The PDK used here is ASAP7 with modified .lib files: the timing, capacitance and power values were changed, while the .lef, .gds and wire RC files are unchanged. All results below are for the modified .lib, and differ from what the original PDK gives.

--- src/rtl/pipeline_stall_ctrl_if.sv ---
// Hazard/stall bundle between the pipeline datapath (master) and the stall sequencer (slave).
interface pipeline_stall_ctrl_if #(
  parameter int CNT_W = 16
);
  logic             id_valid;
  logic [4:0]       id_rs_addr;
  logic [4:0]       id_rt_addr;
  logic             id_rs_used;
  logic             id_rt_used;
  logic             ex_valid;
  logic             ex_wb_wen;
  logic [4:0]       ex_regw_addr;
  logic             mem_valid;
  logic             mem_wb_wen;
  logic [4:0]       mem_regw_addr;
  logic             wb_valid;
  logic             wb_wen;
  logic [4:0]       wb_regw_addr;
  logic             mem_req;
  logic             dmem_ack;
  logic             mem_redirect;
  logic             pc_en;
  logic             ifid_en;
  logic             ifid_flush;
  logic             idex_en;
  logic             idex_flush;
  logic             exmem_en;
  logic             exmem_flush;
  logic             memwb_en;
  logic             memwb_flush;
  logic [1:0]       state;
  logic [CNT_W-1:0] cnt_raw;
  logic [CNT_W-1:0] cnt_mem;
  logic [CNT_W-1:0] cnt_flush;
  logic             mem_tmo_err;

  modport master (
    output id_valid, id_rs_addr, id_rt_addr, id_rs_used, id_rt_used,
           ex_valid, ex_wb_wen, ex_regw_addr, mem_valid, mem_wb_wen, mem_regw_addr,
           wb_valid, wb_wen, wb_regw_addr, mem_req, dmem_ack, mem_redirect,
    input  pc_en, ifid_en, ifid_flush, idex_en, idex_flush, exmem_en, exmem_flush,
           memwb_en, memwb_flush, state, cnt_raw, cnt_mem, cnt_flush, mem_tmo_err
  );

  modport slave (
    input  id_valid, id_rs_addr, id_rt_addr, id_rs_used, id_rt_used,
           ex_valid, ex_wb_wen, ex_regw_addr, mem_valid, mem_wb_wen, mem_regw_addr,
           wb_valid, wb_wen, wb_regw_addr, mem_req, dmem_ack, mem_redirect,
    output pc_en, ifid_en, ifid_flush, idex_en, idex_flush, exmem_en, exmem_flush,
           memwb_en, memwb_flush, state, cnt_raw, cnt_mem, cnt_flush, mem_tmo_err
  );
endinterface

--- src/rtl/pipeline_stall_ctrl.sv ---
// Stall/flush sequencer for the 5-stage interlocked pipeline: RAW stalls, data-memory
// wait with timeout release, MEM-stage redirect flushes, and saturating per-cause counters.
module pipeline_stall_ctrl #(
  parameter bit WB_BYPASS   = 1'b1,
  parameter int MEM_TIMEOUT = 16,
  parameter int CNT_W       = 16
) (
  input  logic                 clk,
  input  logic                 rst,
  pipeline_stall_ctrl_if.slave bus
);
  localparam int WAIT_W = (MEM_TIMEOUT > 2) ? $clog2(MEM_TIMEOUT) : 1;

  typedef enum logic [1:0] {
    RUN       = 2'd0,
    RAW_STALL = 2'd1,
    MEM_WAIT  = 2'd2
  } state_t;

  state_t            state_q, state_d;
  logic [WAIT_W-1:0] wait_cnt;
  logic [CNT_W-1:0]  cnt_raw_q, cnt_mem_q, cnt_flush_q;
  logic              tmo_err_q;

  logic hit_rs, hit_rt, raw, tmo, mem_pending, memwait;
  logic pc_en, ifid_en, ifid_flush, idex_en, idex_flush;
  logic exmem_en, exmem_flush, memwb_en, memwb_flush;
  logic do_raw, do_mem, do_redirect;

  function automatic logic dest_hit(input logic v, input logic w,
                                    input logic [4:0] d, input logic [4:0] r);
    return v & w & (d == r);
  endfunction

  always_comb begin
    hit_rs = dest_hit(bus.ex_valid, bus.ex_wb_wen, bus.ex_regw_addr, bus.id_rs_addr)
           | dest_hit(bus.mem_valid, bus.mem_wb_wen, bus.mem_regw_addr, bus.id_rs_addr)
           | (!WB_BYPASS & dest_hit(bus.wb_valid, bus.wb_wen, bus.wb_regw_addr, bus.id_rs_addr));
    hit_rt = dest_hit(bus.ex_valid, bus.ex_wb_wen, bus.ex_regw_addr, bus.id_rt_addr)
           | dest_hit(bus.mem_valid, bus.mem_wb_wen, bus.mem_regw_addr, bus.id_rt_addr)
           | (!WB_BYPASS & dest_hit(bus.wb_valid, bus.wb_wen, bus.wb_regw_addr, bus.id_rt_addr));
    raw = bus.id_valid & ((bus.id_rs_used & (bus.id_rs_addr != 5'd0) & hit_rs)
                        | (bus.id_rt_used & (bus.id_rt_addr != 5'd0) & hit_rt));
  end

  // At the timeout count the access is released exactly as if dmem_ack had arrived.
  assign tmo         = (wait_cnt == WAIT_W'(MEM_TIMEOUT - 1));
  assign mem_pending = bus.mem_valid & bus.mem_req & ~bus.dmem_ack;
  assign memwait     = mem_pending & ~tmo;

  always_comb begin
    state_d     = RUN;
    pc_en       = 1'b0;
    ifid_en     = 1'b0;
    ifid_flush  = 1'b0;
    idex_en     = 1'b0;
    idex_flush  = 1'b0;
    exmem_en    = 1'b0;
    exmem_flush = 1'b0;
    memwb_en    = 1'b0;
    memwb_flush = 1'b0;
    do_raw      = 1'b0;
    do_mem      = 1'b0;
    do_redirect = 1'b0;
    if (!rst) begin
      if (memwait) begin
        state_d     = MEM_WAIT;
        do_mem      = 1'b1;
        memwb_en    = 1'b1;
        memwb_flush = 1'b1;
      end else if (bus.mem_redirect) begin
        state_d     = RUN;
        do_redirect = 1'b1;
        {pc_en, ifid_en, idex_en, exmem_en, memwb_en} = '1;
        {ifid_flush, idex_flush, exmem_flush}         = '1;
      end else if (raw) begin
        state_d    = RAW_STALL;
        do_raw     = 1'b1;
        idex_en    = 1'b1;
        idex_flush = 1'b1;
        exmem_en   = 1'b1;
        memwb_en   = 1'b1;
      end else begin
        {pc_en, ifid_en, idex_en, exmem_en, memwb_en} = '1;
      end
    end
  end

  always_ff @(posedge clk) begin
    if (rst) begin
      state_q     <= RUN;
      wait_cnt    <= '0;
      cnt_raw_q   <= '0;
      cnt_mem_q   <= '0;
      cnt_flush_q <= '0;
      tmo_err_q   <= 1'b0;
    end else begin
      state_q  <= state_d;
      wait_cnt <= do_mem ? wait_cnt + 1'b1 : '0;
      if (mem_pending && tmo)
        tmo_err_q <= 1'b1;
      if (do_raw && cnt_raw_q != '1)
        cnt_raw_q <= cnt_raw_q + 1'b1;
      if (do_mem && cnt_mem_q != '1)
        cnt_mem_q <= cnt_mem_q + 1'b1;
      if (do_redirect && cnt_flush_q != '1)
        cnt_flush_q <= cnt_flush_q + 1'b1;
    end
  end

  assign bus.pc_en       = pc_en;
  assign bus.ifid_en     = ifid_en;
  assign bus.ifid_flush  = ifid_flush;
  assign bus.idex_en     = idex_en;
  assign bus.idex_flush  = idex_flush;
  assign bus.exmem_en    = exmem_en;
  assign bus.exmem_flush = exmem_flush;
  assign bus.memwb_en    = memwb_en;
  assign bus.memwb_flush = memwb_flush;
  assign bus.state       = state_q;
  assign bus.cnt_raw     = cnt_raw_q;
  assign bus.cnt_mem     = cnt_mem_q;
  assign bus.cnt_flush   = cnt_flush_q;
  assign bus.mem_tmo_err = tmo_err_q;
endmodule

--- src/flat_wrapper.sv ---
// flat-port wrapper written by rule: the top's interface ports become plain ports
module pipeline_stall_ctrl_flat 
#(
  parameter bit WB_BYPASS   = 1'b1,
  parameter int MEM_TIMEOUT = 16,
  parameter int CNT_W       = 16
)
  (clk, rst, bus_id_valid, bus_id_rs_addr, bus_id_rt_addr, bus_id_rs_used, bus_id_rt_used, bus_ex_valid, bus_ex_wb_wen, bus_ex_regw_addr, bus_mem_valid, bus_mem_wb_wen, bus_mem_regw_addr, bus_wb_valid, bus_wb_wen, bus_wb_regw_addr, bus_mem_req, bus_dmem_ack, bus_mem_redirect, bus_pc_en, bus_ifid_en, bus_ifid_flush, bus_idex_en, bus_idex_flush, bus_exmem_en, bus_exmem_flush, bus_memwb_en, bus_memwb_flush, bus_state, bus_cnt_raw, bus_cnt_mem, bus_cnt_flush, bus_mem_tmo_err);
  pipeline_stall_ctrl_if #(.CNT_W(CNT_W)) bus_i ();
  input  logic clk;
  input  logic rst;
  input wire logic [$bits(bus_i.id_valid)-1:0] bus_id_valid;
  input wire logic [$bits(bus_i.id_rs_addr)-1:0] bus_id_rs_addr;
  input wire logic [$bits(bus_i.id_rt_addr)-1:0] bus_id_rt_addr;
  input wire logic [$bits(bus_i.id_rs_used)-1:0] bus_id_rs_used;
  input wire logic [$bits(bus_i.id_rt_used)-1:0] bus_id_rt_used;
  input wire logic [$bits(bus_i.ex_valid)-1:0] bus_ex_valid;
  input wire logic [$bits(bus_i.ex_wb_wen)-1:0] bus_ex_wb_wen;
  input wire logic [$bits(bus_i.ex_regw_addr)-1:0] bus_ex_regw_addr;
  input wire logic [$bits(bus_i.mem_valid)-1:0] bus_mem_valid;
  input wire logic [$bits(bus_i.mem_wb_wen)-1:0] bus_mem_wb_wen;
  input wire logic [$bits(bus_i.mem_regw_addr)-1:0] bus_mem_regw_addr;
  input wire logic [$bits(bus_i.wb_valid)-1:0] bus_wb_valid;
  input wire logic [$bits(bus_i.wb_wen)-1:0] bus_wb_wen;
  input wire logic [$bits(bus_i.wb_regw_addr)-1:0] bus_wb_regw_addr;
  input wire logic [$bits(bus_i.mem_req)-1:0] bus_mem_req;
  input wire logic [$bits(bus_i.dmem_ack)-1:0] bus_dmem_ack;
  input wire logic [$bits(bus_i.mem_redirect)-1:0] bus_mem_redirect;
  output wire logic [$bits(bus_i.pc_en)-1:0] bus_pc_en;
  output wire logic [$bits(bus_i.ifid_en)-1:0] bus_ifid_en;
  output wire logic [$bits(bus_i.ifid_flush)-1:0] bus_ifid_flush;
  output wire logic [$bits(bus_i.idex_en)-1:0] bus_idex_en;
  output wire logic [$bits(bus_i.idex_flush)-1:0] bus_idex_flush;
  output wire logic [$bits(bus_i.exmem_en)-1:0] bus_exmem_en;
  output wire logic [$bits(bus_i.exmem_flush)-1:0] bus_exmem_flush;
  output wire logic [$bits(bus_i.memwb_en)-1:0] bus_memwb_en;
  output wire logic [$bits(bus_i.memwb_flush)-1:0] bus_memwb_flush;
  output wire logic [$bits(bus_i.state)-1:0] bus_state;
  output wire logic [$bits(bus_i.cnt_raw)-1:0] bus_cnt_raw;
  output wire logic [$bits(bus_i.cnt_mem)-1:0] bus_cnt_mem;
  output wire logic [$bits(bus_i.cnt_flush)-1:0] bus_cnt_flush;
  output wire logic [$bits(bus_i.mem_tmo_err)-1:0] bus_mem_tmo_err;
  assign bus_i.id_valid = bus_id_valid;
  assign bus_i.id_rs_addr = bus_id_rs_addr;
  assign bus_i.id_rt_addr = bus_id_rt_addr;
  assign bus_i.id_rs_used = bus_id_rs_used;
  assign bus_i.id_rt_used = bus_id_rt_used;
  assign bus_i.ex_valid = bus_ex_valid;
  assign bus_i.ex_wb_wen = bus_ex_wb_wen;
  assign bus_i.ex_regw_addr = bus_ex_regw_addr;
  assign bus_i.mem_valid = bus_mem_valid;
  assign bus_i.mem_wb_wen = bus_mem_wb_wen;
  assign bus_i.mem_regw_addr = bus_mem_regw_addr;
  assign bus_i.wb_valid = bus_wb_valid;
  assign bus_i.wb_wen = bus_wb_wen;
  assign bus_i.wb_regw_addr = bus_wb_regw_addr;
  assign bus_i.mem_req = bus_mem_req;
  assign bus_i.dmem_ack = bus_dmem_ack;
  assign bus_i.mem_redirect = bus_mem_redirect;
  assign bus_pc_en = bus_i.pc_en;
  assign bus_ifid_en = bus_i.ifid_en;
  assign bus_ifid_flush = bus_i.ifid_flush;
  assign bus_idex_en = bus_i.idex_en;
  assign bus_idex_flush = bus_i.idex_flush;
  assign bus_exmem_en = bus_i.exmem_en;
  assign bus_exmem_flush = bus_i.exmem_flush;
  assign bus_memwb_en = bus_i.memwb_en;
  assign bus_memwb_flush = bus_i.memwb_flush;
  assign bus_state = bus_i.state;
  assign bus_cnt_raw = bus_i.cnt_raw;
  assign bus_cnt_mem = bus_i.cnt_mem;
  assign bus_cnt_flush = bus_i.cnt_flush;
  assign bus_mem_tmo_err = bus_i.mem_tmo_err;
  pipeline_stall_ctrl #(.WB_BYPASS(WB_BYPASS), .MEM_TIMEOUT(MEM_TIMEOUT), .CNT_W(CNT_W)) u_core (.clk(clk), .rst(rst), .bus(bus_i));
endmodule
--- config.mk ---
export PLATFORM = asap7
export DESIGN_NAME = pipeline_stall_ctrl_flat
export DESIGN_NICKNAME = d
export VERILOG_FILES = /design/src/rtl/pipeline_stall_ctrl_if.sv /design/src/rtl/pipeline_stall_ctrl.sv /design/src/flat_wrapper.sv
export SDC_FILE = /design/constraint.sdc
export NUM_CORES = 1
export LEC_CHECK = 0
export ABC_AREA = 0
export BC_NLDM_LIB_FILES = /design/modified/asap7sc7p5t_AO_RVT_FF_nldm_211120.lib /design/modified/asap7sc7p5t_INVBUF_RVT_FF_nldm_220122.lib /design/modified/asap7sc7p5t_OA_RVT_FF_nldm_211120.lib /design/modified/asap7sc7p5t_SIMPLE_RVT_FF_nldm_211120.lib /design/modified/asap7sc7p5t_SEQ_RVT_FF_nldm_220123.lib
export BUFFER_PORTS_ARGS = -buffer_cell BUFx4_ASAP7_75t_R
export CORE_ASPECT_RATIO = 0.6
export CORE_MARGIN = 1.2
export CORE_UTILIZATION = 55
export CORNER = BC
export CTS_BUF_LIST = BUFx8_ASAP7_75t_R
export CTS_CLUSTER_DIAMETER = 40
export DETAILED_ROUTE_END_ITERATION = 8
export PLACE_DENSITY = 0.89
export REMOVE_ABC_BUFFERS = 1
export SLEW_MARGIN = 10
export SYNTH_ARGS = -nofsm -noshare
export SYNTH_HDL_FRONTEND = slang
export SYNTH_SLANG_ARGS = --single-unit
--- constraint.sdc ---
# times in ps, capacitances in fF
create_clock -name clk -period 400 [get_ports clk]
set_input_delay 40 -clock clk [delete_from_list [all_inputs] [get_ports clk]]
set_output_delay 40 -clock clk [all_outputs]
set_load 5 [all_outputs]
--- asap7_excerpts/config.mk ---
# Excerpt of asap7/config.mk
# A value set with ?= is a default, which the design's own settings replace.
export DONT_USE_CELLS          = *x1p*_ASAP7* *xp*_ASAP7*
export DONT_USE_CELLS          += SDF* ICG*
export PLACE_DENSITY ?= 0.60
export MIN_ROUTING_LAYER       ?= M2
export MIN_CLK_ROUTING_LAYER   ?= M4
export MAX_ROUTING_LAYER       ?= M7
--- asap7_excerpts/tech.lef ---
# Excerpt of asap7/lef/asap7_tech_1x_201209.lef
LAYER M1
  TYPE ROUTING ;
  DIRECTION VERTICAL ;
  PITCH 0.036 ;
  WIDTH 0.018 ;
END M1
LAYER M2
  TYPE ROUTING ;
  DIRECTION HORIZONTAL ;
  WIDTH 0.018 ;
  PITCH 0.045 0.036 ;
END M2
LAYER M3
  TYPE ROUTING ;
  DIRECTION VERTICAL ;
  PITCH 0.036 ;
  WIDTH 0.018 ;
END M3
LAYER M4
  TYPE ROUTING ;
  DIRECTION HORIZONTAL ;
  PITCH 0.048 ;
  WIDTH 0.024 ;
END M4
LAYER M5
  TYPE ROUTING ;
  DIRECTION VERTICAL ;
  PITCH 0.048 ;
  WIDTH 0.024 ;
END M5
LAYER M6
  TYPE ROUTING ;
  DIRECTION HORIZONTAL ;
  PITCH 0.064 ;
  WIDTH 0.032 ;
END M6
LAYER M7
  TYPE ROUTING ;
  DIRECTION VERTICAL ;
  PITCH 0.064 ;
  WIDTH 0.032 ;
  TYPE ROUTING ;
  DIRECTION VERTICAL ;
END M7
# Excerpt of asap7/lef/asap7sc7p5t_28_R_1x_220121a.lef
SITE asap7sc7p5t
  CLASS CORE ;
  SIZE 0.054 BY 0.270 ;
END asap7sc7p5t
--- asap7_excerpts/setRC.tcl ---
# Excerpt of asap7/setRC.tcl
# Resistance in kohm and capacitance in fF, per um of wire. Final timing uses extracted values instead.
set_layer_rc -layer M2 -resistance 4.62311E-02 -capacitance 1.84542E-01
set_layer_rc -layer M3 -resistance 3.63251E-02 -capacitance 1.53955E-01
set_layer_rc -layer M4 -resistance 2.03083E-02 -capacitance 1.89434E-01
set_layer_rc -layer M5 -resistance 1.93005E-02 -capacitance 1.71593E-01
set_layer_rc -layer M6 -resistance 1.18619E-02 -capacitance 1.76146E-01
set_layer_rc -layer M7 -resistance 1.25311E-02 -capacitance 1.47030E-01
set_wire_rc -signal -resistance 3.23151E-02 -capacitance 1.73323E-01
set_wire_rc -clock -resistance 5.13971E-02 -capacitance 1.44549E-01
--- asap7_excerpts/modified/cells.lib ---
/* modified .lib (not the original values) */
/* An excerpt, not the whole library; the values are the modified ones that the flow read. It holds,
   for a selection of cell families, the type with the most total area after synthesis of run 1. It
   also covers part of the worst setup path after synthesis of run 1. Some of that path's arcs have
   their delay table, with only the index points near the path's slews and loads. Further tables are
   examples, with their first few index points only. Units and nominal conditions, the same in each
   file, are given once. Everything else is left out. */
/* /design/modified/asap7sc7p5t_AO_RVT_FF_nldm_211120.lib (modified) */
library (asap7sc7p5t_AO_RVT_FF_nldm_211120) {
  delay_model : table_lookup;
  capacitive_load_unit (1,ff);
  leakage_power_unit : "1pW";
  time_unit : "1ps";
  voltage_unit : "1V";
  input_threshold_pct_fall : 50;
  input_threshold_pct_rise : 50;
  nom_voltage : 0.77;
  output_threshold_pct_fall : 50;
  output_threshold_pct_rise : 50;
  slew_lower_threshold_pct_fall : 10;
  slew_lower_threshold_pct_rise : 10;
  slew_upper_threshold_pct_fall : 90;
  slew_upper_threshold_pct_rise : 90;
  lu_table_template (delay_template_7x7_x1) {
    variable_1 : input_net_transition;
    variable_2 : total_output_net_capacitance;
  }
  cell (AOI21x1_ASAP7_75t_R) {
    area : 0.11664;
    leakage_power () {
      value : 143.003;
    }
    pin (Y) {
      direction : output;
      function : "(!A1 * !B) + (!A2 * !B)";
      timing () {
        related_pin : "A1";
        timing_sense : negative_unate;
        timing_type : combinational;
        cell_rise (delay_template_7x7_x1) {
          index_1 ("5, 10, 20");
          index_2 ("0.36, 0.72");
          values ( \
            "10.2652, 12.0475", \
            "11.8824, 13.8638", \
            "14.0949, 16.3764" \
          );
        }
      }
    }
    pin (A1) {
      direction : input;
      capacitance : 1.1654;
    }
    pin (A2) {
      direction : input;
      capacitance : 1.02438;
    }
    pin (B) {
      direction : input;
      capacitance : 1.16712;
    }
  }
}
/* /design/modified/asap7sc7p5t_INVBUF_RVT_FF_nldm_220122.lib (modified) */
library (asap7sc7p5t_INVBUF_RVT_FF_nldm_211120) {
  lu_table_template (delay_template_7x7_x1) {
    variable_1 : input_net_transition;
    variable_2 : total_output_net_capacitance;
  }
  power_lut_template (power_template_7x7_x1) {
    variable_1 : input_transition_time;
    variable_2 : total_output_net_capacitance;
  }
  cell (BUFx2_ASAP7_75t_R) {
    area : 0.0729;
    leakage_power () {
      value : 153.952;
    }
    pin (Y) {
      direction : output;
      function : "A";
      internal_power () {
        related_pin : "A";
        rise_power (power_template_7x7_x1) {
          index_1 ("5, 10");
          index_2 ("1.44, 2.88, 5.76");
          values ( \
            "0.141943, 0.148421, 0.155296", \
            "0.137695, 0.143335, 0.14988" \
          );
        }
      }
    }
    pin (A) {
      direction : input;
      capacitance : 0.392389;
    }
  }
  cell (BUFx6f_ASAP7_75t_R) {
    area : 0.1458;
    pin (Y) {
      direction : output;
      function : "A";
      timing () {
        related_pin : "A";
        timing_sense : positive_unate;
        timing_type : combinational;
        cell_fall (delay_template_7x7_x1) {
          index_1 ("5, 10, 20");
          index_2 ("2.88, 5.76");
          values ( \
            "13.4114, 15.2869", \
            "15.3699, 17.2317", \
            "18.9067, 20.7974" \
          );
        }
      }
    }
    pin (A) {
      direction : input;
      capacitance : 0.906549;
    }
  }
  cell (INVx1_ASAP7_75t_R) {
    area : 0.04374;
    leakage_power () {
      value : 38.161;
    }
    pin (Y) {
      direction : output;
      function : "!A";
      timing () {
        related_pin : "A";
        timing_sense : negative_unate;
        timing_type : combinational;
        cell_rise (delay_template_7x7_x1) {
          index_1 ("5, 10");
          index_2 ("0.72, 1.44");
          values ( \
            "5.66287, 7.81609", \
            "7.27438, 9.64965" \
          );
        }
      }
      internal_power () {
        related_pin : "A";
        rise_power (power_template_7x7_x1) {
          index_1 ("5, 10, 20");
          index_2 ("0.72, 1.44");
          values ( \
            "0.129575, 0.13345", \
            "0.124758, 0.12709", \
            "0.126441, 0.127352" \
          );
        }
      }
    }
    pin (A) {
      direction : input;
      capacitance : 0.444415;
    }
  }
}
/* /design/modified/asap7sc7p5t_OA_RVT_FF_nldm_211120.lib (modified) */
library (asap7sc7p5t_OA_RVT_FF_nldm_211120) {
  lu_table_template (delay_template_7x7_x1) {
    variable_1 : input_net_transition;
    variable_2 : total_output_net_capacitance;
  }
  cell (OAI21x1_ASAP7_75t_R) {
    area : 0.11664;
    leakage_power () {
      value : 150.182;
    }
    pin (Y) {
      direction : output;
      function : "(!A1 * !A2) + (!B)";
      timing () {
        related_pin : "A1";
        timing_sense : negative_unate;
        timing_type : combinational;
        cell_rise (delay_template_7x7_x1) {
          index_1 ("5, 10");
          index_2 ("0.72, 1.44, 2.88");
          values ( \
            "7.6241, 9.54004, 13.247", \
            "9.12952, 11.0154, 14.7337" \
          );
        }
      }
    }
    pin (A1) {
      direction : input;
      capacitance : 1.04094;
    }
    pin (A2) {
      direction : input;
      capacitance : 0.906293;
    }
    pin (B) {
      direction : input;
      capacitance : 1.15827;
    }
  }
}
/* /design/modified/asap7sc7p5t_SIMPLE_RVT_FF_nldm_211120.lib (modified) */
library (asap7sc7p5t_SIMPLE_RVT_FF_nldm_250407) {
  lu_table_template (delay_template_7x7) {
    variable_1 : input_net_transition;
    variable_2 : total_output_net_capacitance;
  }
  cell (AND3x1_ASAP7_75t_R) {
    area : 0.08748;
    cell_leakage_power : 132.189;
    leakage_power () {
      value : 132.189;
    }
    pin (Y) {
      direction : output;
      function : "(A * B * C)";
    }
    pin (A) {
      direction : input;
      capacitance : 0.424659;
    }
    pin (B) {
      direction : input;
      capacitance : 0.398091;
    }
    pin (C) {
      direction : input;
      capacitance : 0.419521;
    }
  }
  cell (AND4x2_ASAP7_75t_R) {
    area : 0.11664;
    pin (Y) {
      direction : output;
      function : "(A * B * C * D)";
      timing () {
        related_pin : "D";
        timing_sense : positive_unate;
        timing_type : combinational;
        cell_fall (delay_template_7x7) {
          index_1 ("5, 10");
          index_2 ("1.44, 2.88, 5.76");
          values ( \
            "19.5318, 22.6588, 28.0362", \
            "21.9975, 25.1214, 30.4976" \
          );
        }
      }
    }
    pin (A) {
      direction : input;
      capacitance : 0.426951;
    }
    pin (B) {
      direction : input;
      capacitance : 0.398867;
    }
    pin (C) {
      direction : input;
      capacitance : 0.397389;
    }
    pin (D) {
      direction : input;
      capacitance : 0.408914;
    }
  }
  cell (NAND2x1_ASAP7_75t_R) {
    area : 0.08748;
    cell_leakage_power : 109.534;
    leakage_power () {
      value : 109.534;
    }
    pin (Y) {
      direction : output;
      function : "(!A) + (!B)";
    }
    pin (A) {
      direction : input;
      capacitance : 0.701337;
    }
    pin (B) {
      direction : input;
      capacitance : 0.702357;
    }
  }
  cell (NAND3x1_ASAP7_75t_R) {
    area : 0.16038;
    pin (Y) {
      direction : output;
      function : "(!A) + (!B) + (!C)";
      timing () {
        related_pin : "C";
        timing_sense : negative_unate;
        timing_type : combinational;
        cell_rise (delay_template_7x7) {
          index_1 ("5, 10, 20, 40");
          index_2 ("0.72, 1.44");
          values ( \
            "11.6447, 13.8353", \
            "13.3772, 15.5776", \
            "16.9942, 19.2411", \
            "22.8066, 25.6597" \
          );
        }
      }
    }
    pin (A) {
      direction : input;
      capacitance : 0.923442;
    }
    pin (B) {
      direction : input;
      capacitance : 0.898274;
    }
    pin (C) {
      direction : input;
      capacitance : 0.866717;
    }
  }
  cell (NOR2x1_ASAP7_75t_R) {
    area : 0.08748;
    cell_leakage_power : 50.4602;
    leakage_power () {
      value : 50.4602;
    }
    pin (Y) {
      direction : output;
      function : "(!A * !B)";
      timing () {
        related_pin : "A";
        timing_sense : negative_unate;
        timing_type : combinational;
        cell_rise (delay_template_7x7) {
          index_1 ("5, 10");
          index_2 ("0.72, 1.44");
          values ( \
            "7.55087, 9.65316", \
            "8.90717, 11.0766" \
          );
        }
      }
    }
    pin (A) {
      direction : input;
      capacitance : 0.806186;
    }
    pin (B) {
      direction : input;
      capacitance : 0.817101;
    }
  }
  cell (OR3x1_ASAP7_75t_R) {
    area : 0.08748;
    cell_leakage_power : 122.315;
    leakage_power () {
      value : 122.315;
    }
    pin (Y) {
      direction : output;
      function : "(A) + (B) + (C)";
    }
    pin (A) {
      direction : input;
      capacitance : 0.464123;
    }
    pin (B) {
      direction : input;
      capacitance : 0.435363;
    }
    pin (C) {
      direction : input;
      capacitance : 0.45885;
    }
  }
  cell (OR4x1_ASAP7_75t_R) {
    area : 0.10206;
    pin (Y) {
      direction : output;
      function : "(A) + (B) + (C) + (D)";
      timing () {
        related_pin : "D";
        timing_sense : positive_unate;
        timing_type : combinational;
        cell_fall (delay_template_7x7) {
          index_1 ("5, 10");
          index_2 ("1.44, 2.88, 5.76");
          values ( \
            "26.0867, 30.4171, 37.7068", \
            "26.8162, 31.142, 38.4311" \
          );
        }
      }
    }
    pin (A) {
      direction : input;
      capacitance : 0.46642;
    }
    pin (B) {
      direction : input;
      capacitance : 0.435688;
    }
    pin (C) {
      direction : input;
      capacitance : 0.434757;
    }
    pin (D) {
      direction : input;
      capacitance : 0.447615;
    }
  }
  cell (XNOR2x2_ASAP7_75t_R) {
    area : 0.16038;
    cell_leakage_power : 348.865;
    leakage_power () {
      value : 348.865;
    }
    pin (Y) {
      direction : output;
      function : "(A * B) + (!A * !B)";
      timing () {
        related_pin : "A";
        timing_sense : non_unate;
        timing_type : combinational;
        cell_rise (delay_template_7x7) {
          index_1 ("5, 10, 20");
          index_2 ("1.44, 2.88");
          values ( \
            "35.0427, 38.8746", \
            "36.9953, 40.8363", \
            "40.4128, 44.2489" \
          );
        }
      }
    }
    pin (A) {
      direction : input;
      capacitance : 0.703456;
    }
    pin (B) {
      direction : input;
      capacitance : 0.659321;
    }
  }
}
/* /design/modified/asap7sc7p5t_SEQ_RVT_FF_nldm_220123.lib (modified) */
library (asap7sc7p5t_SEQ_RVT_FF_nldm_220123) {
  lu_table_template (delay_template_7x7) {
    variable_1 : input_net_transition;
    variable_2 : total_output_net_capacitance;
  }
  power_lut_template (passive_power_template_7x1) {
    variable_1 : input_transition_time;
  }
  cell (DFFHQNx1_ASAP7_75t_R) {
    area : 0.2916;
    leakage_power () {
      value : 235.089;
    }
    pin (QN) {
      direction : output;
      function : "IQN";
      timing () {
        related_pin : "CLK";
        timing_sense : non_unate;
        timing_type : rising_edge;
        cell_fall (delay_template_7x7) {
          index_1 ("5, 10");
          index_2 ("0.72, 1.44");
          values ( \
            "32.221, 35.789", \
            "33.746, 37.3171" \
          );
        }
      }
    }
    pin (CLK) {
      direction : input;
      capacitance : 0.360187;
      internal_power () {
        when : "(!D * !QN)";
        fall_power (passive_power_template_7x1) {
          index_1 ("5, 10, 20");
          values ( \
            "0.518256, 0.514073, 0.510349" \
          );
        }
      }
    }
    pin (D) {
      direction : input;
      capacitance : 0.428731;
    }
    ff (IQN,IQNN) {
      clocked_on : "CLK";
      next_state : "!D";
    }
  }
}
# results with the modified .lib
# == Use of the excerpt's cells after synthesis of run 1 ==
# synth_cell_usage
cell_type,count,total_area_um2
DFFHQNx1,55,16.038
BUFx2,41,2.989
INVx1,68,2.974
AND3x1,31,2.712
NAND2x1,30,2.624
XNOR2x2,16,2.566
OR3x1,18,1.575
OR4x1,14,1.429
AOI21x1,11,1.283
NOR2x1,11,0.962
OAI21x1,7,0.816
BUFx6f,3,0.437
NAND3x1,2,0.321
AND4x2,2,0.233
other types (16),78,9.112
all cells,387,46.073

# == Worst setup path after synthesis of run 1, arc by arc ==
# OpenSTA, ideal clock, no wires.
# synth_launch
path_kind,reg-to-reg
launch_clk_at_ps,0.0
# synth_path_arcs
cell_type,arc,edge_in_out,input_transition_ps,fanout,load_cap_fF,cell_delay_ps
DFFHQNx1,CLK->QN,rise->fall,0.0,1,0.90,31.6
BUFx6f,A->Y,fall->fall,14.0,5,3.24,17.0
OR5x1,A->Y,fall->fall,7.3,3,2.02,28.1
OR5x1,E->Y,fall->fall,16.9,1,0.90,31.4
BUFx6f,A->Y,fall->fall,11.4,5,3.98,16.6
OR4x1,D->Y,fall->fall,7.9,4,2.72,30.4
OR3x1,C->Y,fall->fall,18.5,1,0.90,20.9
BUFx6f,A->Y,fall->fall,8.9,9,5.21,16.4
AND4x2,D->Y,fall->fall,9.0,3,2.03,22.8
NAND3x1,C->Y,fall->rise,12.7,2,1.42,16.5
AND3x1,B->Y,rise->rise,20.7,1,0.47,26.8
BUFx3,A->Y,rise->rise,11.4,1,0.43,14.2
# synth_capture
arrival_time_ps,272.7
t_required_ps,385.1
setup_slack_ps,112.3

# results with the modified .lib
==> summary.md, run 1 <==
| Metric | Value |
|---|---|
| Status | completed |
| Slowest-stage cell, CP | DFFHQNx1 |
| Synth unique cells | 30 |
| DRT iter0 DRCs | between 40 and 50 |
| CTS clk-pin slew, worst paths | 16 ps |
| Post-DRT Antenna Nets | 0 |
| GRT overflow | 0 |
| Final count of hold timing violations | 0 |
| Antenna cells | 0 |
| Worst Skew | between 2 and 3 ps |
| Crit Reg-Reg Startpoint | u_core.bus.cnt_raw[1] |
| Die area | ~130 sq um |
| # DRC | 0 |
| CTS max path bufs | 2 |
| Crit path capture type | flop |
| First-pass GRT wire length | about 1400 um |
| Reg2Reg Depth | 7 |
| Vias in the first global route | 3126 |
| Floorplan row count | 25 |
| Slew HR | 0.7483 |
| Final setup violation count | 0 |
| Wirelength per Cell | 1.742 um |
| WL final | 857 um |
| #FFs+latches synth | 55 |
| Fmax | about 3.4 GHz |
| Hold path depth | 2 |
| CTS buffer count | 5 |
| Worst path arrival time | about 330 ps |
| Worst Path Max Fanout | 9 |
| DP HPWL | about 700 um |
| Crit start category | flop |
| Clock Sinks | 55 |
| R2r setup slk | ~100 ps |
| Post-Layout Cell Count | roughly 490 |
| CTS tree | built |
| Yosys warns | 1 |
| Die Wd | 14.22 um |
| Post-CTS setup buffer count | 0 |
| Peak VDD IR | just over 2 mV |
| Max Cap Viol | 0 |
| Ys flop type | DFFHQNx1 |
| DR vias | approximately 3200 |
| Die H | 9.489 um |
| Vias per inst | approximately 6.6 |
| Layout area overhead | 18.58% |
| Crit share post-route | 0.7389 |
| RSZ-0062 raised after global routing | no |
| Final Max Tran Viols | 0 |
| PnR worst setup slack | 104.4 ps |
| Core area | between 70 and 80 sq um |
| Reg2reg end | u_core.bus.cnt_raw[7] |
| Port bufs | slightly above 90 |
| Post-synth top area cell | DFFHQNx1 |
| Root buffer cell | BUFx8 |
| Post-synthesis sequential area ratio | 0.3481 |
| 1st-pass router iterations | 4 |
| Min Tclk post-route | just under 300 ps |
| CTS Hold Buffers Added | 0 |
| Htree depth | 2 |
| Required @ worst endpoint | around 430 ps |
| Worst slew pin tran | around 80 ps |
| Avg Cell Area, Syn | about 0.12 sq um |
| Skew-Pair Late Insertion Delay | 42 ps |
| Worst-path cell chain | OR5x1 > OR5x1 > OR4x1 > OR3x1 > AND4x2 > AO21x1 > AOI21x1 |
| Placer Congestion | between 0.5 and 0.6 |
| Hold Path End | u_core.bus.cnt_flush[15] |
| PD cells | 5217 nW/um^2 |
| Largest net degree at the start of global routing | 42 |
| Place WS | roughly 110 ps |
| Ranking of synthesized cells by area | DFFHQNx1 35%, BUFx2 6.5%, INVx1 6.5% |
| Cells after Synth | around 390 |
| Share of layout cells above drive strength 1 | 0.3575 |
| Post-synth ARST share | 0 |
| WS Path Type | reg2reg |
| TNS Setup | 0 ps |
| NumNets Final | 480 |
| Cell area after synthesis | between 40 and 50 sq um |
| Slowest cell delay on critical path | roughly 47 ps |
| Most used cell, CP | OR5x1 |
| Source of the worst hold timing path | rst |
| Io pins | 99 |
| Hold Path Class | in2reg |
| DP Cell Count | approximately 480 |
| Area fraction of the dominant cell type after synthesis | 0.3481 |
| Initial core utilization | 0.5798 |
| Total GRT Usage | 0.07919 |
| P_leak | ~62 nW |
| Post-cts sizing count | 0 |
through the flow:
stage	power (mW)	utilization	hold WS, ps	area, sq um
final	0.2850	0.6875	25.56	54.63
after global routing	0.2929	0.6875	25.98	54.63
after CTS	0.2863	0.6875	24.91	54.63
after detailed placement	0.1915	0.6719	41.18	53.39
after global placement	0.1910	0.6719	40.61	53.39
after floorplan	0.1756	-	35.95	42.56
layout by cell type (no fill, tap or decap), types with 2 or more instances in the layout:
master / count
AND2x2: 12
AND3x1: 31
AND4x1: 3
AND4x2: 2
AO21x1: 13
AO22x1: 2
AO31x2: 2
AOI211x1: 3
AOI21x1: 11
BUFx4: 91
BUFx8: 6
DFFHQNx1: 55
INVx1: 68
NAND2x1: 30
NAND3x1: 2
NOR2x1: 11
NOR3x1: 5
OA211x2: 2
OA21x2: 4
OAI21x1: 7
OAI22x1: 2
OR2x2: 10
OR3x1: 18
OR4x1: 14
OR5x1: 8
XNOR2x2: 16
XOR2x2: 9
power breakdown:
part / leakage (nW) / switching [mW] / internal, mW / total [mW]
combinational: 46.4 / 0.0189 / 0.0187 / 0.0377
sequential: 14.2 / 0.000835 / 0.148 / 0.149
clock: 1.79 / 0.0532 / 0.0456 / 0.0987
area by class of cell:
cell class                      count  area (sq um)
Clock buffer                        6         1.050
Clock inverter                      2        0.1895
Timing Repair Buffer               92         9.375
Sequential cell                    55         16.04
Multi-Input combinational cell    219         23.55
Tap cell                           50         1.458
Inverter                           68         2.974
Fill cell                         431         24.83
kinds of logic after synthesis:
family,count (synthesis),share of synthesized area
and+or+nand+nor,147,0.3032
buffers and inverters,113,0.1408
DFF,55,0.3481
AOI/OAI and AO/OA,47,0.1209
xor gates and xnor gates,25,0.08703
Yosys cell counts, drive strengths merged, types with 11 or more instances:
cell type,number
NAND2,30
BUF,45
DFFHQN,55
OR4,14
XNOR2,16
OR3,18
AND2,13
AND3,31
INV,68
NOR2,11
AOI21,11
AO21,13
state kept, by name, indices dropped and copies added (netlist names):
signal,cells
u_core.wait_cnt,4
u_core.bus.cnt_raw,16
u_core.bus.mem_tmo_err,1
u_core.bus.cnt_mem,16
u_core.bus.cnt_flush,16
u_core.bus.state,2
worst max-delay path, delay by kind of cell, from the launching register on:
kind | cells | cell delay [ps]
simple gates | 5 | 185
flops | 1 | 47
compound gates | 2 | 50
metal layers:
layer	track usage	share of wire	up-vias	wire, um
M1	-	-	1333	-
M3	0.1439	0.44	188	377
M7	0	0	-	0
M4	0.03632	0.11	61	90
M6	0	0	0	0
M2	0.1785	0.40	1658	341
M5	0.02837	0.055	0	47
worst max path at each step:
stage	from	endpoint	slack, ps	cells after the start
after detailed placement	bus_mem_valid	u_core.bus.cnt_mem[8]	108	10
final	u_core.bus.cnt_raw[1]	u_core.bus.cnt_raw[7]	104	7
after CTS	u_core.bus.cnt_raw[1]	u_core.bus.cnt_raw[7]	108	7
after floorplan	rst	u_core.bus.cnt_mem[8]	87	8
after global routing	u_core.bus.cnt_raw[1]	u_core.bus.cnt_raw[7]	95	7
after global placement	bus_mem_valid	u_core.bus.cnt_mem[8]	112	10
Note: power is estimated with default switching activity, not from simulation.
==> inputs of run 2 (changes only) <==
==> constraint.sdc (replaced) <==
# times in ps, capacitances in fF
create_clock -name clk -period 290 [get_ports clk]
set_input_delay 29 -clock clk [delete_from_list [all_inputs] [get_ports clk]]
set_output_delay 29 -clock clk [all_outputs]
set_load 5 [all_outputs]
# results with the modified .lib
==> run 2 against run 1 <==
Clock-buffer cell count shrank 1. Sequential power increased by 38%. Sequential share of layout area is 0.33 points lower. Worst setup slack worse by 89 ps. Critical path depth unchanged. Core utilization increased by 0.77 points. Non-clock buffer count is 5 higher. Fmax is 7.7% higher. Clock skew decreased by 0.58 ps. Register-to-register slack got worse by 89 ps. Cell count is 1.0% higher.
==> summary.md, run 2 (synthesis gave the netlist of run 1 again) <==
| Metric | Value |
|---|---|
| Most used cell, CP | OR5x1 |
| Core area | about 80 sq um |
| Crit path capture type | flop |
| Post-DRT Antenna Nets | 0 |
| Slew HR | 0.7820 |
| CTS Hold Buffers Added | 0 |
| Initial core utilization | 0.5798 |
| Post-cts sizing count | 0 |
| WS Path Type | reg2reg |
| Largest net degree at the start of global routing | 42 |
| Placer Congestion | 0.5664 |
| DP HPWL | roughly 720 um |
| Htree depth | 2 |
| M4 WL | 93 um |
| GRT overflow | 0 |
| Worst Skew | about 2.2 ps |
| Place WS | about 11 ps |
| Vias per inst | between 6 and 7 |
| Crit share post-route | 0.9461 |
| DRT iter0 DRCs | 54 |
| Layout area overhead | 19.90% |
| 1st-pass router iterations | 2 |
| Share of layout cells above drive strength 1 | 0.3647 |
| Root buffer cell | BUFx8 |
| Die H | ~9.5 um |
| Final setup violation count | 0 |
| Worst path arrival time | 305 ps |
| CTS clk-pin slew, worst paths | approximately 15 ps |
| PnR worst setup slack | ~16 ps |
| Hold Path Class | in2reg |
| Clock Sinks | 55 |
| CTS buffer count | 5 |
| Layout Utilization | 0.6952 |
| RSZ-0062 raised after global routing | no |
| WL final | 881 um |
| Port bufs | just over 90 |
| Post-CTS setup buffer count | 0 |
| CTS tree | built |
| M3 routed WL | between 300 and 400 um |
| Wirelength per Cell | about 1.8 um |
| Floorplan row count | 25 |
| DP Cell Count | between 400 and 500 |
| First-pass GRT wire length | 1439 um |
| Die Wd | about 14 um |
| Skew-Pair Late Insertion Delay | 41 ps |
| Most frequent cells in the layout | 91 x BUFx4, 68 x INVx1, 55 x DFFHQNx1, 31 x AND3x1, 30 x NAND2x1 |
| Antenna cells | 0 |
| Commonest non-fill, non-tap cell in the layout | BUFx4 |
| Slowest-stage cell, CP | DFFHQNx1 |
| Worst Path Max Fanout | 9 |
| Die area | 134.9 sq um |
| CP Buf/Inv Count | 0 |
| Post-Layout Cell Count | ~500 |
| Io pins | 99 |
| Crit start category | flop |
| Fmax | about 3.6 GHz |
| Worst path top cell family by delay | simple AND/OR/NAND/NOR gates |
| PD cells | 7017 nW/um^2 |
| Worst slew pin tran | around 70 ps |
| Top Metal Used | M5 |
| Slowest cell delay on critical path | roughly 38 ps |
| Vias in the first global route | ~3100 |
| Total GRT Usage | 0.08174 |
| Required @ worst endpoint | 320 ps |
| # DRC | 0 |
| Status | completed |
| P_leak | approximately 64 nW |
| Min Tclk post-route | 274.4 ps |
| NumNets Final | just under 500 |
| Tot Pwr | approximately 0.39 mW |
| Final Max Tran Viols | 0 |
| TNS Setup | 0 ps |
| CTS max path bufs | 2 |
| Peak VDD IR | roughly 2.7 mV |
| Worst-path cell chain | OR5x1 > OR5x1 > OR4x1 > OR3x1 > AND4x2 > AO21x1 > AOI21x1 |
| M2 Routed Length | roughly 350 um |
| DR vias | around 3300 |
| Max Cap Viol | 0 |
| Final count of hold timing violations | 0 |
## run 2: cell count changes in the layout (fill, tap and decap cells not counted), sizes merged
cell / change
CKINVDC: +1
BUF: +4
## run 2: worst reg2reg max path, stage delays in order (launching register included)
cell and delay [ps]:
DFFHQNx1 38, OR5x1 38, OR5x1 35, OR4x1 34, OR3x1 36, AND4x2 36
AO21x1 31, AOI21x1 17
## run 2: path summary, 6_finish.rpt
kind | start | end | slack, ps | cells past startpoint
worst min-delay path | rst | u_core.bus.cnt_flush[4] | 14 | 2
worst min register to register | u_core.bus.mem_tmo_err | u_core.bus.mem_tmo_err | 41 | 1
worst max register to register | u_core.bus.cnt_raw[4] | u_core.bus.cnt_raw[7] | 16 | 7
worst max-delay path | u_core.bus.cnt_raw[4] | u_core.bus.cnt_raw[7] | 16 | 7
## run 2: cell type report
class,instances,area (sq um)
Clock buffer,5,0.8748
Clock inverter,3,0.4811
Fill cell,425,24.22
Inverter,68,2.974
Multi-Input combinational cell,219,23.55
Sequential cell,55,16.04
Tap cell,50,1.458
Timing Repair Buffer,97,9.871
## run 2: stage by stage
step | hold WS [ps] | cell area [sq um]
after global routing | 13.96 | 55.24
final | 14.14 | 55.24
after detailed placement | 41.51 | 53.89
after floorplan | 24.95 | 42.56
after global placement | 39.98 | 53.89
after CTS | 13.92 | 55.24
## run 2: layer usage
layer / GRT usage / up-vias
M4: 0.03215 / 60
M1: - / 1343
M2: 0.1873 / 1697
M5: 0.02805 / 0
M3: 0.1509 / 196
M7: 0 / -
M6: 0 / 0
## run 2: report_power, final
part	internal (mW)	switching [mW]	total [mW]	leakage (nW)
clock network	0.0551	0.0752	0.130	1.59
logic	0.0259	0.0265	0.0524	47.8
registers	0.204	0.00111	0.205	14.2
total	0.285	0.103	0.388	63.6
==> inputs of run 3 (changes only) <==
--- a/config.mk
+++ b/config.mk
@@ -9,7 +9,7 @@
 export BC_NLDM_LIB_FILES = /design/modified/asap7sc7p5t_AO_RVT_FF_nldm_211120.lib /design/modified/asap7sc7p5t_INVBUF_RVT_FF_nldm_220122.lib /design/modified/asap7sc7p5t_OA_RVT_FF_nldm_211120.lib /design/modified/asap7sc7p5t_SIMPLE_RVT_FF_nldm_211120.lib /design/modified/asap7sc7p5t_SEQ_RVT_FF_nldm_220123.lib
 export BUFFER_PORTS_ARGS = -buffer_cell BUFx4_ASAP7_75t_R
 export CORE_ASPECT_RATIO = 0.6
-export CORE_MARGIN = 1.2
+export CORE_MARGIN = 1.5
 export CORE_UTILIZATION = 55
 export CORNER = BC
 export CTS_BUF_LIST = BUFx8_ASAP7_75t_R
# results with the modified .lib
==> run 3 against run 2 <==
Hold slack improved by 0.47 ps. Combinational power about the same. Global-route usage decreased by 0.68 points. Sequential power about the same. Sequential share of layout area increased by 0.10 points. Critical path depth unchanged. Clock-buffer cell count unchanged. Largest power group unchanged. Via count increased by 0.61%. Largest cell class unchanged.
==> summary.md, run 3 (synthesis gave the netlist of run 1 again) <==
| Metric | Value |
|---|---|
| Status | completed |
| Skew-Pair Late Insertion Delay | just over 40 ps |
| Largest net degree at the start of global routing | 42 |
| WS Path Type | reg2reg |
| Most frequent cells in the layout | 91 x BUFx4, 69 x INVx1, 55 x DFFHQNx1, 31 x AND3x1, 30 x NAND2x1 |
| DRT iter0 DRCs | 42 |
| GRT overflow | 0 |
| Root buffer cell | BUFx8 |
| Crit path capture type | flop |
| Floorplan row count | 25 |
| CTS max path bufs | 2 |
| Share of layout cells above drive strength 1 | 0.3638 |
| Initial core utilization | 0.5798 |
| Clock Sinks | between 50 and 60 |
| Total GRT Usage | 0.07496 |
| Placed inst area | between 50 and 60 sq um |
| Port bufs | between 90 and 100 |
| 1st-pass router iterations | 3 |
| Die Wd | 14.82 um |
| DP HPWL | roughly 740 um |
| Wirelength per Cell | between 1.5 and 2 um |
| Hold path depth | 3 |
| CTS Hold Buffers Added | 0 |
| Io pins | 99 |
| Min Tclk post-route | between 200 and 300 ps |
| Required @ worst endpoint | 319 ps |
| DR vias | about 3300 |
| Fill count | around 420 |
| Worst Path Max Fanout | 9 |
| Layout Utilization | 0.6928 |
| Final Max Tran Viols | 0 |
| NumNets Final | around 490 |
| Htree depth | 2 |
| CTS tree | built |
| Post-cts sizing count | 0 |
| Placer Congestion | just over 0.5 |
| Reg2Reg Depth | 7 |
| Antenna cells | 0 |
| Fmax | 3.629 GHz |
| Worst path arrival time | slightly above 300 ps |
| Layout area overhead | 19.49% |
| Post-CTS setup buffer count | 0 |
| Peak VDD IR | 2.929 mV |
| Commonest non-fill, non-tap cell in the layout | BUFx4 |
| Slew HR | 0.7895 |
| Final count of hold timing violations | 0 |
| Die H | 10.09 um |
| CTS clk-pin slew, worst paths | roughly 14 ps |
| CTS buffer count | 5 |
| Crit share post-route | 0.9503 |
| Final setup violation count | 0 |
| P_leak | 63.83 nW |
| Max Cap Viol | 0 |
| Worst Skew | approximately 1.7 ps |
| Min Hold Slack | about 15 ps |
| Vias per inst | around 6.7 |
| Post-Layout Inst Area | ~55 sq um |
| Worst slew pin tran | about 67 ps |
| # DRC | 0 |
| First-pass GRT wire length | around 1500 um |
| RSZ-0062 raised after global routing | no |
| Core area | ~80 sq um |
| Vias in the first global route | approximately 3100 |
| WL final | around 900 um |
| Crit start category | flop |
| PD cells | 6855 nW/um^2 |
| Post-DRT Antenna Nets | 0 |
| Hold Path Class | in2reg |
| Die area | ~150 sq um |
==> run 3: final cells by class <==
class	instances	area, sq um	area share
well taps	50	1.458	0.02648
repair buffers	99	10.05	0.1825
clock inverters	2	0.1166	0.002119
multi-input cells	219	23.55	0.4277
inverters	68	2.974	0.05403
clock buffers	5	0.8748	0.01589
flip-flops and latches	55	16.04	0.2913
==> run 3: through the flow <==
step           worst slack, ps  TNS [ps]  power (mW)  cells
4_1_cts                  16.71         0      0.3786    498
6_report                 14.42         0      0.3774    498
2_1_floorplan           -12.31    -12.31      0.2422    342
3_5_place_dp             15.63         0      0.2645    491
5_1_grt                  5.395         0      0.3883    498
3_3_place_gp             20.34         0      0.2636    491
==> run 3: worst max-delay path, cell delays in order (launching register included) <==
cell,delay (ps)
DFFHQNx1,38
OR5x1,37
OR5x1,33
OR4x1,33
OR3x1,36
AND4x2,35
AO21x1,31
AOI21x1,19
==> run 3: path summary, 6_finish.rpt <==
path | start | to | slack (ps)
worst max register to register | u_core.bus.cnt_raw[4] | u_core.bus.cnt_raw[7] | 14
worst min-delay path | bus_dmem_ack | u_core.bus.mem_tmo_err | 15
worst max-delay path | u_core.bus.cnt_raw[4] | u_core.bus.cnt_raw[7] | 14
worst min register to register | u_core.bus.mem_tmo_err | u_core.bus.mem_tmo_err | 41
==> run 3: power breakdown <==
part           total [mW]  switching (mW)  internal [mW]
Clock               0.120          0.0685         0.0513
Sequential          0.205         0.00113          0.204
Combinational      0.0523          0.0263         0.0260
Total               0.377          0.0959          0.281
==> run 3: layer usage <==
metal,wire (um),vias to the layer above,GRT usage
M3,392,223,0.1289
M2,358,1688,0.1780
M4,104,59,0.03599
M7,0,-,0
M1,-,1346,-
M5,47,0,0.02492
M6,0,0,0
